$ cat config.mk
export PLATFORM = asap7
export DESIGN_NAME = pipelined_barrel_shifter
export DESIGN_NICKNAME = d
export VERILOG_FILES = /design/src/rtl/pipelined_barrel_shifter.sv
export SDC_FILE = /design/constraint.sdc
export NUM_CORES = 1
export LEC_CHECK = 0
export ABC_AREA = 1
export BUFFER_PORTS_ARGS = -buffer_cell BUFx4_ASAP7_75t_R
export CAP_MARGIN = 10
export CORE_ASPECT_RATIO = 0.6
export CORE_MARGIN = 1
export CORE_UTILIZATION = 41
export CORNER = TC
export DETAILED_ROUTE_END_ITERATION = 10
export PLACE_DENSITY = 0.6
export SETUP_SLACK_MARGIN = 10.0
export SLEW_MARGIN = 20
export SYNTH_ARGS = -nofsm -noshare
export SYNTH_HDL_FRONTEND = slang
export SYNTH_SLANG_ARGS = --single-unit
$ cat constraint.sdc
# times in ps, capacitances in fF
create_clock -name clk -period 275 [get_ports clk]
set_clock_uncertainty 20 [all_clocks]
set_input_delay 13.75 -clock clk [delete_from_list [all_inputs] [get_ports clk]]
set_output_delay 13.75 -clock clk [all_outputs]
set_load 3 [all_outputs]
$ cat src/rtl/pipelined_barrel_shifter.sv
`default_nettype none
// +--------------------------------------------------------------------------+
// | Module      : pipelined_barrel_shifter                                   |
// | Description : Pipelined barrel shifter (SLL/SRL/SRA/ROR/ROL). There is   |
// |               one register stage per shift-amount bit, linked by a       |
// |               valid/ready handshake with backpressure and flush.         |
// |               Define SHIFTER_CARRY_EN to add the out_carry output.       |
// | Revision    : 1.0 - initial release                                      |
// +--------------------------------------------------------------------------+
module pipelined_barrel_shifter #(
  parameter int WIDTH = 32,
  parameter int SHW   = $clog2(WIDTH)
) (
  input  logic             clk,
  input  logic             rst_n,
  input  logic             flush,
  input  logic             in_valid,
  output logic             in_ready,
  input  logic [WIDTH-1:0] in_data,
  input  logic [SHW-1:0]   in_amt,
  input  logic [2:0]       in_op,
  output logic             out_valid,
  input  logic             out_ready,
  output logic [WIDTH-1:0] out_data,
`ifdef SHIFTER_CARRY_EN
  output logic             out_carry,
`endif
  output logic             out_op_err
);

  localparam logic [2:0] c_OP_SLL = 3'b001;
  localparam logic [2:0] c_OP_SRL = 3'b010;
  localparam logic [2:0] c_OP_SRA = 3'b100;
  localparam logic [2:0] c_OP_ROR = 3'b110;
  localparam logic [2:0] c_OP_ROL = 3'b111;

  logic w_op_err;

  // Classify the op once at entry; the error flag then rides the pipeline.
  always_comb begin
    w_op_err = 1'b1;
    case (in_op)
      c_OP_SLL, c_OP_SRL, c_OP_SRA, c_OP_ROR, c_OP_ROL: w_op_err = 1'b0;
      default:                                          w_op_err = 1'b1;
    endcase
  end

  // Stage k applies a shift of 2^k when bit k of the amount is set. The
  // amount register shrinks by one bit per stage because each stage consumes
  // the LSB of what is left.
  for (genvar k = 0; k < SHW; k++) begin : g_stage
    localparam int c_SH = 1 << k;
    localparam int c_AW = SHW - k;

    logic             w_in_vld;
    logic [WIDTH-1:0] w_in_data;
    logic [2:0]       w_in_op;
    logic [c_AW-1:0]  w_in_amt;
    logic             w_in_sign;
    logic             w_in_err;
    logic [WIDTH-1:0] w_sh_data;
    logic             w_load;
    logic             r_vld;
    logic [WIDTH-1:0] r_data;
    logic             r_err;
`ifdef SHIFTER_CARRY_EN
    logic             w_in_carry;
    logic             w_sh_carry;
    logic             r_carry;
`endif

    if (k == 0) begin : g_src_in
      assign w_in_vld   = in_valid;
      assign w_in_data  = in_data;
      assign w_in_op    = in_op;
      assign w_in_amt   = in_amt;
      assign w_in_sign  = in_data[WIDTH-1];
      assign w_in_err   = w_op_err;
`ifdef SHIFTER_CARRY_EN
      assign w_in_carry = 1'b0;
`endif
    end else begin : g_src_prev
      assign w_in_vld   = g_stage[k-1].r_vld;
      assign w_in_data  = g_stage[k-1].r_data;
      assign w_in_op    = g_stage[k-1].g_fwd.r_op;
      assign w_in_amt   = g_stage[k-1].g_fwd.r_amt;
      assign w_in_sign  = g_stage[k-1].g_fwd.r_sign;
      assign w_in_err   = g_stage[k-1].r_err;
`ifdef SHIFTER_CARRY_EN
      assign w_in_carry = g_stage[k-1].r_carry;
`endif
    end

    // A stage may load when it is empty or when its own contents move on.
    if (k == SHW - 1) begin : g_load_last
      assign w_load = !r_vld || out_ready;
    end else begin : g_load_chain
      assign w_load = !r_vld || g_stage[k+1].w_load;
    end

    // Fixed-distance shift/rotate for this stage; illegal ops pass through.
    always_comb begin
      w_sh_data = w_in_data;
`ifdef SHIFTER_CARRY_EN
      w_sh_carry = w_in_carry;
`endif
      if (w_in_amt[0] && !w_in_err) begin
        case (w_in_op)
          c_OP_SLL: begin
            w_sh_data = {w_in_data[WIDTH-c_SH-1:0], {c_SH{1'b0}}};
`ifdef SHIFTER_CARRY_EN
            w_sh_carry = w_in_data[WIDTH-c_SH];
`endif
          end
          c_OP_SRL: begin
            w_sh_data = {{c_SH{1'b0}}, w_in_data[WIDTH-1:c_SH]};
`ifdef SHIFTER_CARRY_EN
            w_sh_carry = w_in_data[c_SH-1];
`endif
          end
          c_OP_SRA: begin
            w_sh_data = {{c_SH{w_in_sign}}, w_in_data[WIDTH-1:c_SH]};
`ifdef SHIFTER_CARRY_EN
            w_sh_carry = w_in_data[c_SH-1];
`endif
          end
          c_OP_ROR: begin
            w_sh_data = {w_in_data[c_SH-1:0], w_in_data[WIDTH-1:c_SH]};
`ifdef SHIFTER_CARRY_EN
            w_sh_carry = w_in_data[c_SH-1];
`endif
          end
          c_OP_ROL: begin
            w_sh_data = {w_in_data[WIDTH-c_SH-1:0], w_in_data[WIDTH-1:WIDTH-c_SH]};
`ifdef SHIFTER_CARRY_EN
            w_sh_carry = w_in_data[WIDTH-c_SH];
`endif
          end
          default: ;
        endcase
      end
    end

    // Stage register: flush beats load; data only moves with a valid op.
    always_ff @(posedge clk or negedge rst_n) begin
      if (!rst_n) begin
        r_vld  <= 1'b0;
        r_data <= '0;
        r_err  <= 1'b0;
      end else if (flush) begin
        r_vld  <= 1'b0;
      end else if (w_load) begin
        r_vld <= w_in_vld;
        if (w_in_vld) begin
          r_data <= w_sh_data;
          r_err  <= w_in_err;
        end
      end
    end

`ifdef SHIFTER_CARRY_EN
    // Carry travels with the data it describes.
    always_ff @(posedge clk or negedge rst_n) begin
      if (!rst_n) begin
        r_carry <= 1'b0;
      end else if (!flush && w_load && w_in_vld) begin
        r_carry <= w_sh_carry;
      end
    end
`endif

    // Control fields are only needed by later stages, so the last stage has none.
    if (k < SHW - 1) begin : g_fwd
      logic [2:0]      r_op;
      logic            r_sign;
      logic [c_AW-2:0] r_amt;

      // Forward op, original sign and the not-yet-consumed amount bits.
      always_ff @(posedge clk or negedge rst_n) begin
        if (!rst_n) begin
          r_op   <= 3'b000;
          r_sign <= 1'b0;
          r_amt  <= '0;
        end else if (!flush && w_load && w_in_vld) begin
          r_op   <= w_in_op;
          r_sign <= w_in_sign;
          r_amt  <= w_in_amt[c_AW-1:1];
        end
      end
    end
  end

  assign in_ready   = g_stage[0].w_load;
  assign out_valid  = g_stage[SHW-1].r_vld;
  assign out_data   = g_stage[SHW-1].r_data;
  assign out_op_err = g_stage[SHW-1].r_err;
`ifdef SHIFTER_CARRY_EN
  assign out_carry  = g_stage[SHW-1].r_carry;
`endif

endmodule
`default_nettype wire

==> results of run 1 <==
## sequential cells by signal (all words and copies together), names as in the netlist, 4 cells and up
signal                count
g_stage.g_fwd.r_amt      10
g_stage.g_fwd.r_op       12
g_stage.g_fwd.r_sign      4
g_stage.r_data          128
g_stage.r_err             4
g_stage.r_vld             4
out_data                 32
## layout by cell type (no fill, tap or decap), types with 10 or more instances in the layout
cell	netlist	layout
DFFASRHQNx1	196	196
BUFx6f	0	77
BUFx16f	0	16
BUFx3	36	69
OAI21x1	227	227
INVx2	9	10
NOR2x2	1	25
BUFx12f	0	67
NOR2x1	156	132
AND2x2	56	47
OAI22x1	50	50
AO21x1	52	52
AOI21x1	183	183
BUFx4	0	77
AND3x1	18	17
INVx1	211	205
AOI22x1	17	17
NAND2x2	4	116
NAND2x1	252	140
TIEHIx1	1	196
BUFx2	68	146
## kinds of logic after synthesis
logic type | after synthesis
flops | 196
fa+ha+maj | 1
buf+inv | 328
compound gates | 534
simple gates | 501
other cells | 1
## what timing repair did
item,4_1_cts,5_1_grt
setup buffers,27,14
hold endpoints to repair,172,14
setup endpoints to repair,177,186
pin swaps,125,57
cloned,15,9
gates resized for setup,210,72
hold buffers,143,1
## area by class of cell
class | instances | area [sq um] | area share, %
clock buffer | 23 | 6.21 | 2.25
tap | 158 | 4.61 | 1.67
inverter | 220 | 10.0 | 3.63
sequential | 196 | 74.3 | 26.9
multi-input combinational | 1036 | 117 | 42.2
timing repair buffer | 443 | 54.6 | 19.8
clock inverter | 8 | 1.20 | 0.433
tie | 196 | 8.57 | 3.11
## power groups by stage
stage / Sequential, mW / Clock, mW / Combinational [mW]
3_3_place_gp: 1.31 / 0 / 1.70
5_1_grt: 1.31 / 0.887 / 2.11
6_report: 1.30 / 0.852 / 2.02
4_1_cts: 1.30 / 0.857 / 1.95
3_5_place_dp: 1.31 / 0 / 1.71
2_1_floorplan: 1.25 / 0 / 1.39
## synthesized netlist by cell type (all sizes together) (2+ instances only)
library cell / number
AO22: 2
INV: 220
AND3: 18
NAND3: 6
NAND2: 256
OAI21: 227
AOI21: 183
AO21: 52
DFFASRHQN: 196
OA21: 3
AND2: 56
OR3: 2
OAI22: 50
AOI22: 17
NOR3: 4
BUF: 108
NOR2: 157
## tightest hold or removal path, delay by kind of cell
kind,cells,cell delay [ps]
AOI/OAI and AO/OA,2,21
and+or+nand+nor,1,10
buffers and inverters,4,72
## worst max-delay path by stage
stage | slack [ps] | to | from | depth (start not counted)
global placement | -6 | g_stage[0].g_fwd.r_amt[3] | out_valid | 8
detailed placement | -11 | g_stage[0].r_data[11] | out_valid | 8
finish | -18 | g_stage[0].r_data[16] | out_valid | 9
global route | -30 | g_stage[0].r_data[11] | out_valid | 9
CTS | -22 | in_ready | g_stage[3].r_vld | 6
floorplan | -13 | g_stage[1].r_data[22] | g_stage[0].g_fwd.r_op[1] | 8
## metal layers
metal / GRT usage, % / up-vias
M1: - / 5899
M2: 28.0 / 8833
M3: 17.9 / 908
M4: 2.78 / 95
M5: 1.61 / 2
M6: 0 / 0
M7: 0 / -
## through the flow
step | area (sq um) | instances | setup WS (ps) | hold WS (ps) | utilization (%)
after floorplan | 214 | 1756 | -13.0 | -27.4 | -
after global placement | 235 | 2040 | -6.22 | 13.8 | 48.4
after detailed placement | 235 | 2040 | -10.9 | 13.8 | 48.4
after CTS | 269 | 2255 | -22.0 | 0.0309 | 55.5
after global routing | 276 | 2280 | -29.7 | 0.950 | 56.9
final | 276 | 2280 | -18.1 | 2.01 | 56.9
==> qor.yml, run 1 <==
grt_util_all_layers_pct: 10.2
cpMostUsedCell: "NOR2x2"
path_buf_inv: 3
cp-end-kind: "flop"
cp.required_ps: 315
syn2layout_area_growth_pct: 37.8
finalWorstPathRequiredPeriod_ps: 293
syn-cell-area_sq_um: 200
gp_congestion: 0.591
drc: 0
cp_top_family: "buffers and inverters"
grt_pass1_vias: 14700
criticalPathCategory: "reg -> reg"
fin_crit_sh_pct: 107
start_util_pct: 41.3
synth_comb_area_leader: "compound AO/OA/AOI/OAI gates"
yosys-top-cells-area: "DFFASRHQNx1 37%, OAI21x1 13%, NAND2x1 11%"
yosys.area.top_type: "DFFASRHQNx1"
routed_wirelength_um: 4890
min_to: "g_stage[0].r_data[10]"
cts-root-buf: "BUFx8"
grt_overflow: 0
cts_tree: "built"
fin_setup_tns_ps: -1405
yosysWarningCount: 1
r2r_end: "g_stage[0].r_data[16]"
cts.path.max_buffers: 2
status: "complete, but fails checks"
postSynthAreaPerCell_sq_um: 0.128
highest_layer: "M6"
cts.clk_slew.worst_paths_ps: 15
worst_ep_arrival_time_ps: 333
rsz0062_at_grt: "true"
min-delay-start: "in_data[10]"
total_power_mw: 4.17
ys_seq_area_share_pct: 37.1
synth_compound_area_share_pct: 31.3
rr_worst_depth: 9
wl_per_cell_um: 2.15
cp_max_fo: 8
n_antenna_cell: 0
worst_setup_path_start_kind: "flop"
slowest_delay_ps: 68
portBuffers: 79
grt_max_degree: 51
leakagePower_nw: 245
numCtsBuffers: 17
clock-sinks: 196
grt_pass1_wl_um: 7650
p_seq_share_pct: 31.2
min-delay-path-class: "in -> reg"
setup_viol: 164
violations: "setup timing"
r2r_slack_ps: -18
wl_m4_um: 557
ir_drop_mv: 7.30
finalMaxSlewViolations: 0
fillCellCount: 2478
p_switching_mw: 1.73
worstMarginPinSlew_ps: 117
slew_headroom_pct: 63.5
whs_path_depth: 7
synthSimpleGateAreaFrac_pct: 22.4
die_h_um: 19.1
comb_power_share_pct: 48.4
clkLatencyLatePin_ps: 82
layout-drive-gt1-share_pct: 32.8
drt_pass1_iterations: 4
maxCapViolCount: 0
io_pins: 80
crit_slowest_cell: "DFFASRHQNx1"
viasPerCell: 6.90
clock.fmax_mhz: 3410
dieWidth_um: 30.5
synth_fa_ha_area_share_pct: 0.0655
setup_slack_ps: -18.1
synthDistinctLibCells: 26
synth.ff_latch_count: 196
synthFlopType: "DFFASRHQNx1"
htree_levels: 4
final-hold-violation-count: 0
switching_share_pct: 41.4
synth-xor-area-share_pct: 0
num_rows: 63
core_area_sq_um: 485
wl_m2_um: 2150
p_per_area_nw_per_um2: 15100
dieArea_sq_um: 584
reg2reg_from: "out_valid"
syn_inst: 1561
clockPowerShare_pct: 20.4
vias: 15700
ant_nets: 0
wl_m3_um: 2100
yosys.area.top_type_share_pct: 37.1
intPower_mw: 2.44
place_hpwl_um: 3640
layout.nets: 2155
path_cells: "NOR2x2, NAND3x2, NOR2x2, BUFx3, AOI21x1, BUFx6f, BUFx12f, NAND2x2, OAI21x1"
synth-async-reset-ratio_pct: 100
drtIter0Drc: 285
(Power assumes the default switching activity.)
==> inputs of run 2 (changes only) <==
CORE_UTILIZATION = 50   (was 41)
PLACE_DENSITY = 0.71   (was 0.6)
==> qor.yml, run 2 (synthesized netlist as in run 1, its figures left out) <==
grt_pass1_vias: 14600  # was 14700
p_per_area_nw_per_um2: 15200  # was 15100 nW/um^2
cp.required_ps: 314  # was 315 ps
routed_wirelength_um: 4770  # was 4890 um
grt_max_degree: 51  # unchanged
clock.fmax_mhz: 3380  # was 3410 MHz
grt_pass1_wl_um: 7530  # was 7650 um
grt_util_all_layers_pct: 12.1  # was 10.2%
leakagePower_nw: 232  # was 245 nW
layout-drive-gt1-share_pct: 30.7  # was 32.8%
syn2layout_area_growth_pct: 34.3  # was 37.8%
cts.path.max_buffers: 2  # unchanged
core_area_sq_um: 397  # was 485 sq um
dieArea_sq_um: 487  # was 584 sq um
cts.clk_slew.worst_paths_ps: 16  # was 15 ps
n_antenna_cell: 0  # unchanged
worst_ep_arrival_time_ps: 335  # was 333 ps
drtIter0Drc: 287  # was 285
place_hpwl_um: 3500  # was 3640 um
dp.cells: 2019  # was 2040
final-hold-violation-count: 0  # unchanged
ir_drop_mv: 6.70  # was 7.30 mV
setup_viol: 169  # was 164
setup_slack_ps: -21.0  # was -18.1 ps
start_util_pct: 50.4  # was 41.3%
wl_m3_um: 2090  # was 2100 um
wl_m2_um: 1910  # was 2150 um
fin_crit_sh_pct: 108  # was 107%
wl_m4_um: 692  # was 557 um
slew_headroom_pct: 44.7  # was 63.5%
vias: 15800  # was 15700
worstMarginPinSlew_ps: 177  # was 117 ps
worst_setup_path_start_kind: "flop"  # unchanged
num_rows: 57  # was 63
slowest_delay_ps: 67  # was 68 ps
wl_per_cell_um: 2.13  # was 2.15 um
maxCapViolCount: 0  # unchanged
cp_max_fo: 8  # unchanged
io_pins: 80  # unchanged
grt_overflow: 0  # unchanged
die_h_um: 17.5  # was 19.1 um
gp_congestion: 0.616  # was 0.591
layout.nets: 2133  # was 2155
numCtsBuffers: 17  # unchanged
path_cells: "NOR2x2, BUFx3, OR3x2, BUFx6f, BUFx12f, AO21x1, OAI21x1"  # was NOR2x2, NAND3x2, NOR2x2, BUFx3, AOI21x1, BUFx6f, BUFx12f, NAND2x2, OAI21x1
clock-sinks: 196  # unchanged
finalMaxSlewViolations: 0  # unchanged
criticalPathCategory: "reg -> reg"  # unchanged
final_common_cell: "OAI21x1"  # unchanged
cp-end-kind: "flop"  # unchanged
drt_pass1_iterations: 4  # unchanged
path_buf_inv: 3  # unchanged
portBuffers: 79  # unchanged
dieWidth_um: 27.8  # was 30.5 um
finalWorstPathRequiredPeriod_ps: 296  # was 293 ps
layout.cells.non_filler: 2244  # was 2280
cts_tree: "built"  # unchanged
crit_slowest_cell: "DFFASRHQNx1"  # unchanged
drc: 0  # unchanged
viasPerCell: 7.05  # was 6.90
final_cell_mix: "227 x OAI21x1, 206 x INVx1, 196 x DFFASRHQNx1, 196 x TIEHIx1, 183 x AOI21x1"  # was 227 x OAI21x1, 205 x INVx1, 196 x DFFASRHQNx1, 196 x TIEHIx1, 183 x AOI21x1
regMostFlops: "g_stage.r_data"  # unchanged
cts-root-buf: "BUFx8"  # unchanged
htree_levels: 4  # unchanged
status: "complete, but fails checks"  # unchanged
clkLatencyLatePin_ps: 81  # was 82 ps
cp_top_family: "buffers and inverters"  # unchanged
violations: "setup timing"  # unchanged
min-delay-path-class: "in -> reg"  # unchanged
ant_nets: 0  # unchanged
largest_reg_flops: 128  # unchanged
rsz0062_at_grt: "true"  # unchanged
fin_setup_tns_ps: -1542  # was -1405 ps
-- run 2: changes by cell type in the layout (fill, tap and decap cells not counted), sizes merged --
| cell | delta |
|---|---|
| BUF | -21 |
| INV | -1 |
| OA21 | +1 |
-- run 2: worst paths after layout --
check | end | slack (ps) | from | cells past startpoint
hold / removal | g_stage[0].r_data[10] | 3 | in_data[10] | 7
setup reg to reg | out_data[17] | -21 | out_valid | 7
setup / recovery | out_data[17] | -21 | out_valid | 7
min in group asynchronous | out_data[19] | 4 | rst_n | 5
max in group asynchronous | g_stage[1].r_vld | 86 | rst_n | 6
hold reg to reg | g_stage[0].g_fwd.r_amt[0] | 37 | g_stage[0].g_fwd.r_amt[0] | 1
-- run 2: what timing repair did --
item,in CTS,in global routing
hold buffers,134,0
endpoints found under the setup margin,175,192
hold endpoints to repair,250,0
pin swaps,44,20
resized for setup,203,50
setup buffers,23,12
cloned,23,3
-- run 2: routing by layer --
layer / vias to the layer above / track usage, % / share of wire, %
M7: - / 0 / 0
M1: 5859 / - / -
M3: 1145 / 21.1 / 44
M2: 8714 / 33.0 / 40
M6: 0 / 0 / 0
M5: 0 / 1.83 / 1.7
M4: 108 / 3.77 / 15
-- run 2: tightest hold or removal path, cell delays in order --
cell     delay [ps]
BUFx2            15
BUFx4            24
BUFx2            18
INVx1            16
OAI21x1          11
NAND2x1          12
OAI21x1          10
-- run 2: report_power, final --
group	total [mW]	switching (mW)	internal [mW]
registers	1.30	0.226	1.07
logic	1.92	1.10	0.819
clock network	0.869	0.358	0.511
total	4.08	1.68	2.40
-- run 2: layout make-up --
cell class	instances	area [sq um]
clock buffer	25	6.55
fill	2026	128
inverter	220	9.94
timing repair buffer	420	49.6
multi-input combinational	1037	115
sequential	196	74.3
tie	196	8.57
clock inverter	7	1.09
tap	143	4.17
-- run 2: stage by stage --
stage	hold WS (ps)	instance area [sq um]	utilization, %	power (mW)	setup WS [ps]
2_1_floorplan	-27.4	214	-	2.64	-13.0
3_5_place_dp	7.21	233	58.6	3.02	-10.3
5_1_grt	0.945	269	67.7	4.21	-28.4
4_1_cts	0.168	265	66.8	4.05	-23.0
6_report	2.82	269	67.7	4.08	-21.0
3_3_place_gp	7.56	233	58.6	3.00	-5.82
==> inputs of run 3 (changes only) <==
CORE_ASPECT_RATIO = 0.7   (was 0.6)
==> qor.yml, run 3 (synthesized netlist as in run 1, its figures left out) <==
worst_setup_path_start_kind: "flop"  # unchanged
die_h_um: 18.7  # was 17.5 um
finalMaxSlewViolations: 0  # unchanged
portBuffers: 79  # unchanged
grt_util_all_layers_pct: 12.6  # was 12.1%
io_pins: 80  # unchanged
gp_congestion: 0.622  # was 0.616
grt_pass1_wl_um: 7790  # was 7530 um
criticalPathCategory: "reg -> reg"  # unchanged
dpl_cell_area_sq_um: 233  # about the same
total_power_mw: 4.10  # was 4.08 mW
regMostFlops: "g_stage.r_data"  # unchanged
grt_overflow: 0  # unchanged
grt-busiest-layer: "M2"  # unchanged
drc: 0  # unchanged
fin_crit_sh_pct: 107  # was 108%
layout.nets: 2134  # was 2133
grt_pass1_vias: 14900  # was 14600
comb_power_share_pct: 48.1  # was 47.0%
wl_per_cell_um: 2.22  # was 2.13 um
intPower_mw: 2.39  # was 2.40 mW
grtUsagem3_pct: 23.9  # was 21.1%
core_area_sq_um: 393  # was 397 sq um
maxCapViolCount: 0  # unchanged
worstMarginPinSlew_ps: 203  # was 177 ps
dieWidth_um: 25.9  # was 27.8 um
n_antenna_cell: 0  # unchanged
utilization_pct: 68.5  # was 67.7%
cp_max_fo: 9  # was 8
status: "complete, but fails checks"  # unchanged
slew_headroom_pct: 36.6  # was 44.7%
syn2layout_area_growth_pct: 34.4  # was 34.3%
cts.path.max_buffers: 2  # unchanged
final_area_sq_um: 269  # about the same
numCtsBuffers: 17  # unchanged
start_util_pct: 51.0  # was 50.4%
place_hpwl_um: 3520  # was 3500 um
cp-end-kind: "flop"  # unchanged
p_per_area_nw_per_um2: 15200  # about the same
setup_slack_ps: -19.1  # was -21.0 ps
vias: 16000  # was 15800
p_seq_share_pct: 31.9  # was 31.8%
violations: "setup timing"  # unchanged
cts-root-buf: "BUFx8"  # unchanged
min-delay-path-class: "in -> reg"  # unchanged
clkLatencyLatePin_ps: 83  # was 81 ps
switching_share_pct: 41.6  # was 41.2%
dp_slack_ps: -10.5  # was -10.3 ps
finalWorstPathRequiredPeriod_ps: 294  # was 296 ps
clock-sinks: 196  # unchanged
p_switching_mw: 1.71  # was 1.68 mW
final_cell_mix: "227 x OAI21x1, 206 x INVx1, 196 x DFFASRHQNx1, 196 x TIEHIx1, 183 x AOI21x1"  # unchanged
clockPowerShare_pct: 19.9  # was 21.3%
cp.required_ps: 314  # about the same
final_common_cell: "OAI21x1"  # unchanged
ant_nets: 0  # unchanged
num_rows: 61  # was 57
leakagePower_nw: 233  # was 232 nW
drtIter0Drc: 242  # was 287
htree_levels: 4  # unchanged
use_m4_pct: 3.73  # was 3.77%
fin_setup_tns_ps: -1650  # was -1542 ps
clock.fmax_mhz: 3400  # was 3380 MHz
m2_usage_pct: 32.2  # was 33.0%
worst_ep_arrival_time_ps: 333  # was 335 ps
rsz0062_at_grt: "true"  # unchanged
routed_wirelength_um: 4940  # was 4770 um
grt_max_degree: 40  # was 51
largest_reg_flops: 128  # unchanged
viasPerCell: 7.20  # was 7.05
cts.clk_slew.worst_paths_ps: 15  # was 16 ps
layout-drive-gt1-share_pct: 31.4  # was 30.7%
setup_viol: 169  # unchanged
drt_pass1_iterations: 4  # unchanged
dieArea_sq_um: 486  # was 487 sq um
cts_tree: "built"  # unchanged
final-hold-violation-count: 0  # unchanged
ir_drop_mv: 7.74  # was 6.70 mV
==> run 3: repair_timing <==
item,4_1_cts,5_1_grt
hold buffers,143,2
pin swaps,91,65
endpoints found under the hold margin,244,2
cloned,24,3
gates resized for setup,193,60
setup buffers,31,3
endpoints found under the setup margin,186,193
==> run 3: power groups by stage <==
stage | Sequential, mW | Combinational, mW | Clock (mW)
finish | 1.31 | 1.97 | 0.818
detailed placement | 1.31 | 1.71 | 0
global route | 1.32 | 2.05 | 0.846
CTS | 1.30 | 1.94 | 0.819
global placement | 1.31 | 1.69 | 0
floorplan | 1.25 | 1.39 | 0
==> run 3: metrics by stage <==
step                      instances  hold WS, ps
final                          2221         3.82
after global routing           2221         1.75
after CTS                      2220        0.489
after detailed placement       1995         14.2
after global placement         1995         13.3
after floorplan                1756        -27.4
==> run 3: cell type report <==
class	instances	area [sq um]
fill	1857	124
multi-input combinational	1036	116
sequential	196	74.3
timing repair buffer	422	50.0
inverter	220	9.97
tie	196	8.57
clock buffer	22	6.04
tap	122	3.56
clock inverter	7	0.598
==> run 3: final timing paths <==
| check | from | slack, ps | to | cells after the start |
|---|---|---|---|---|
| min | in_data[24] | 4 | g_stage[0].r_data[23] | 7 |
| max | out_valid | -19 | out_data[28] | 7 |
| max reg2reg | out_valid | -19 | out_data[28] | 7 |
| max in group asynchronous | rst_n | 94 | g_stage[1].g_fwd.r_sign | 6 |
| min in group asynchronous | rst_n | 13 | g_stage[1].r_data[20] | 6 |
| min reg2reg | g_stage[0].g_fwd.r_amt[0] | 36 | g_stage[0].g_fwd.r_amt[0] | 1 |
==> run 3: metal layers <==
metal | share of wire (%) | routed length [um] | vias to the layer above
M1 | - | - | 5854
M2 | 38 | 1880 | 8910
M3 | 46 | 2290 | 1125
M4 | 14 | 672 | 108
M5 | 2.0 | 98 | 0
M6 | 0 | 0 | 0
M7 | 0 | 0 | -
==> run 3: critical path, cell delays in order, from the launching register on <==
cell	delay [ps]
DFFASRHQNx1	67
NOR2x2	23
BUFx3	25
OR3x1	30
BUFx6f	25
BUFx12f	30
AO21x1	23
OAI21x1	12
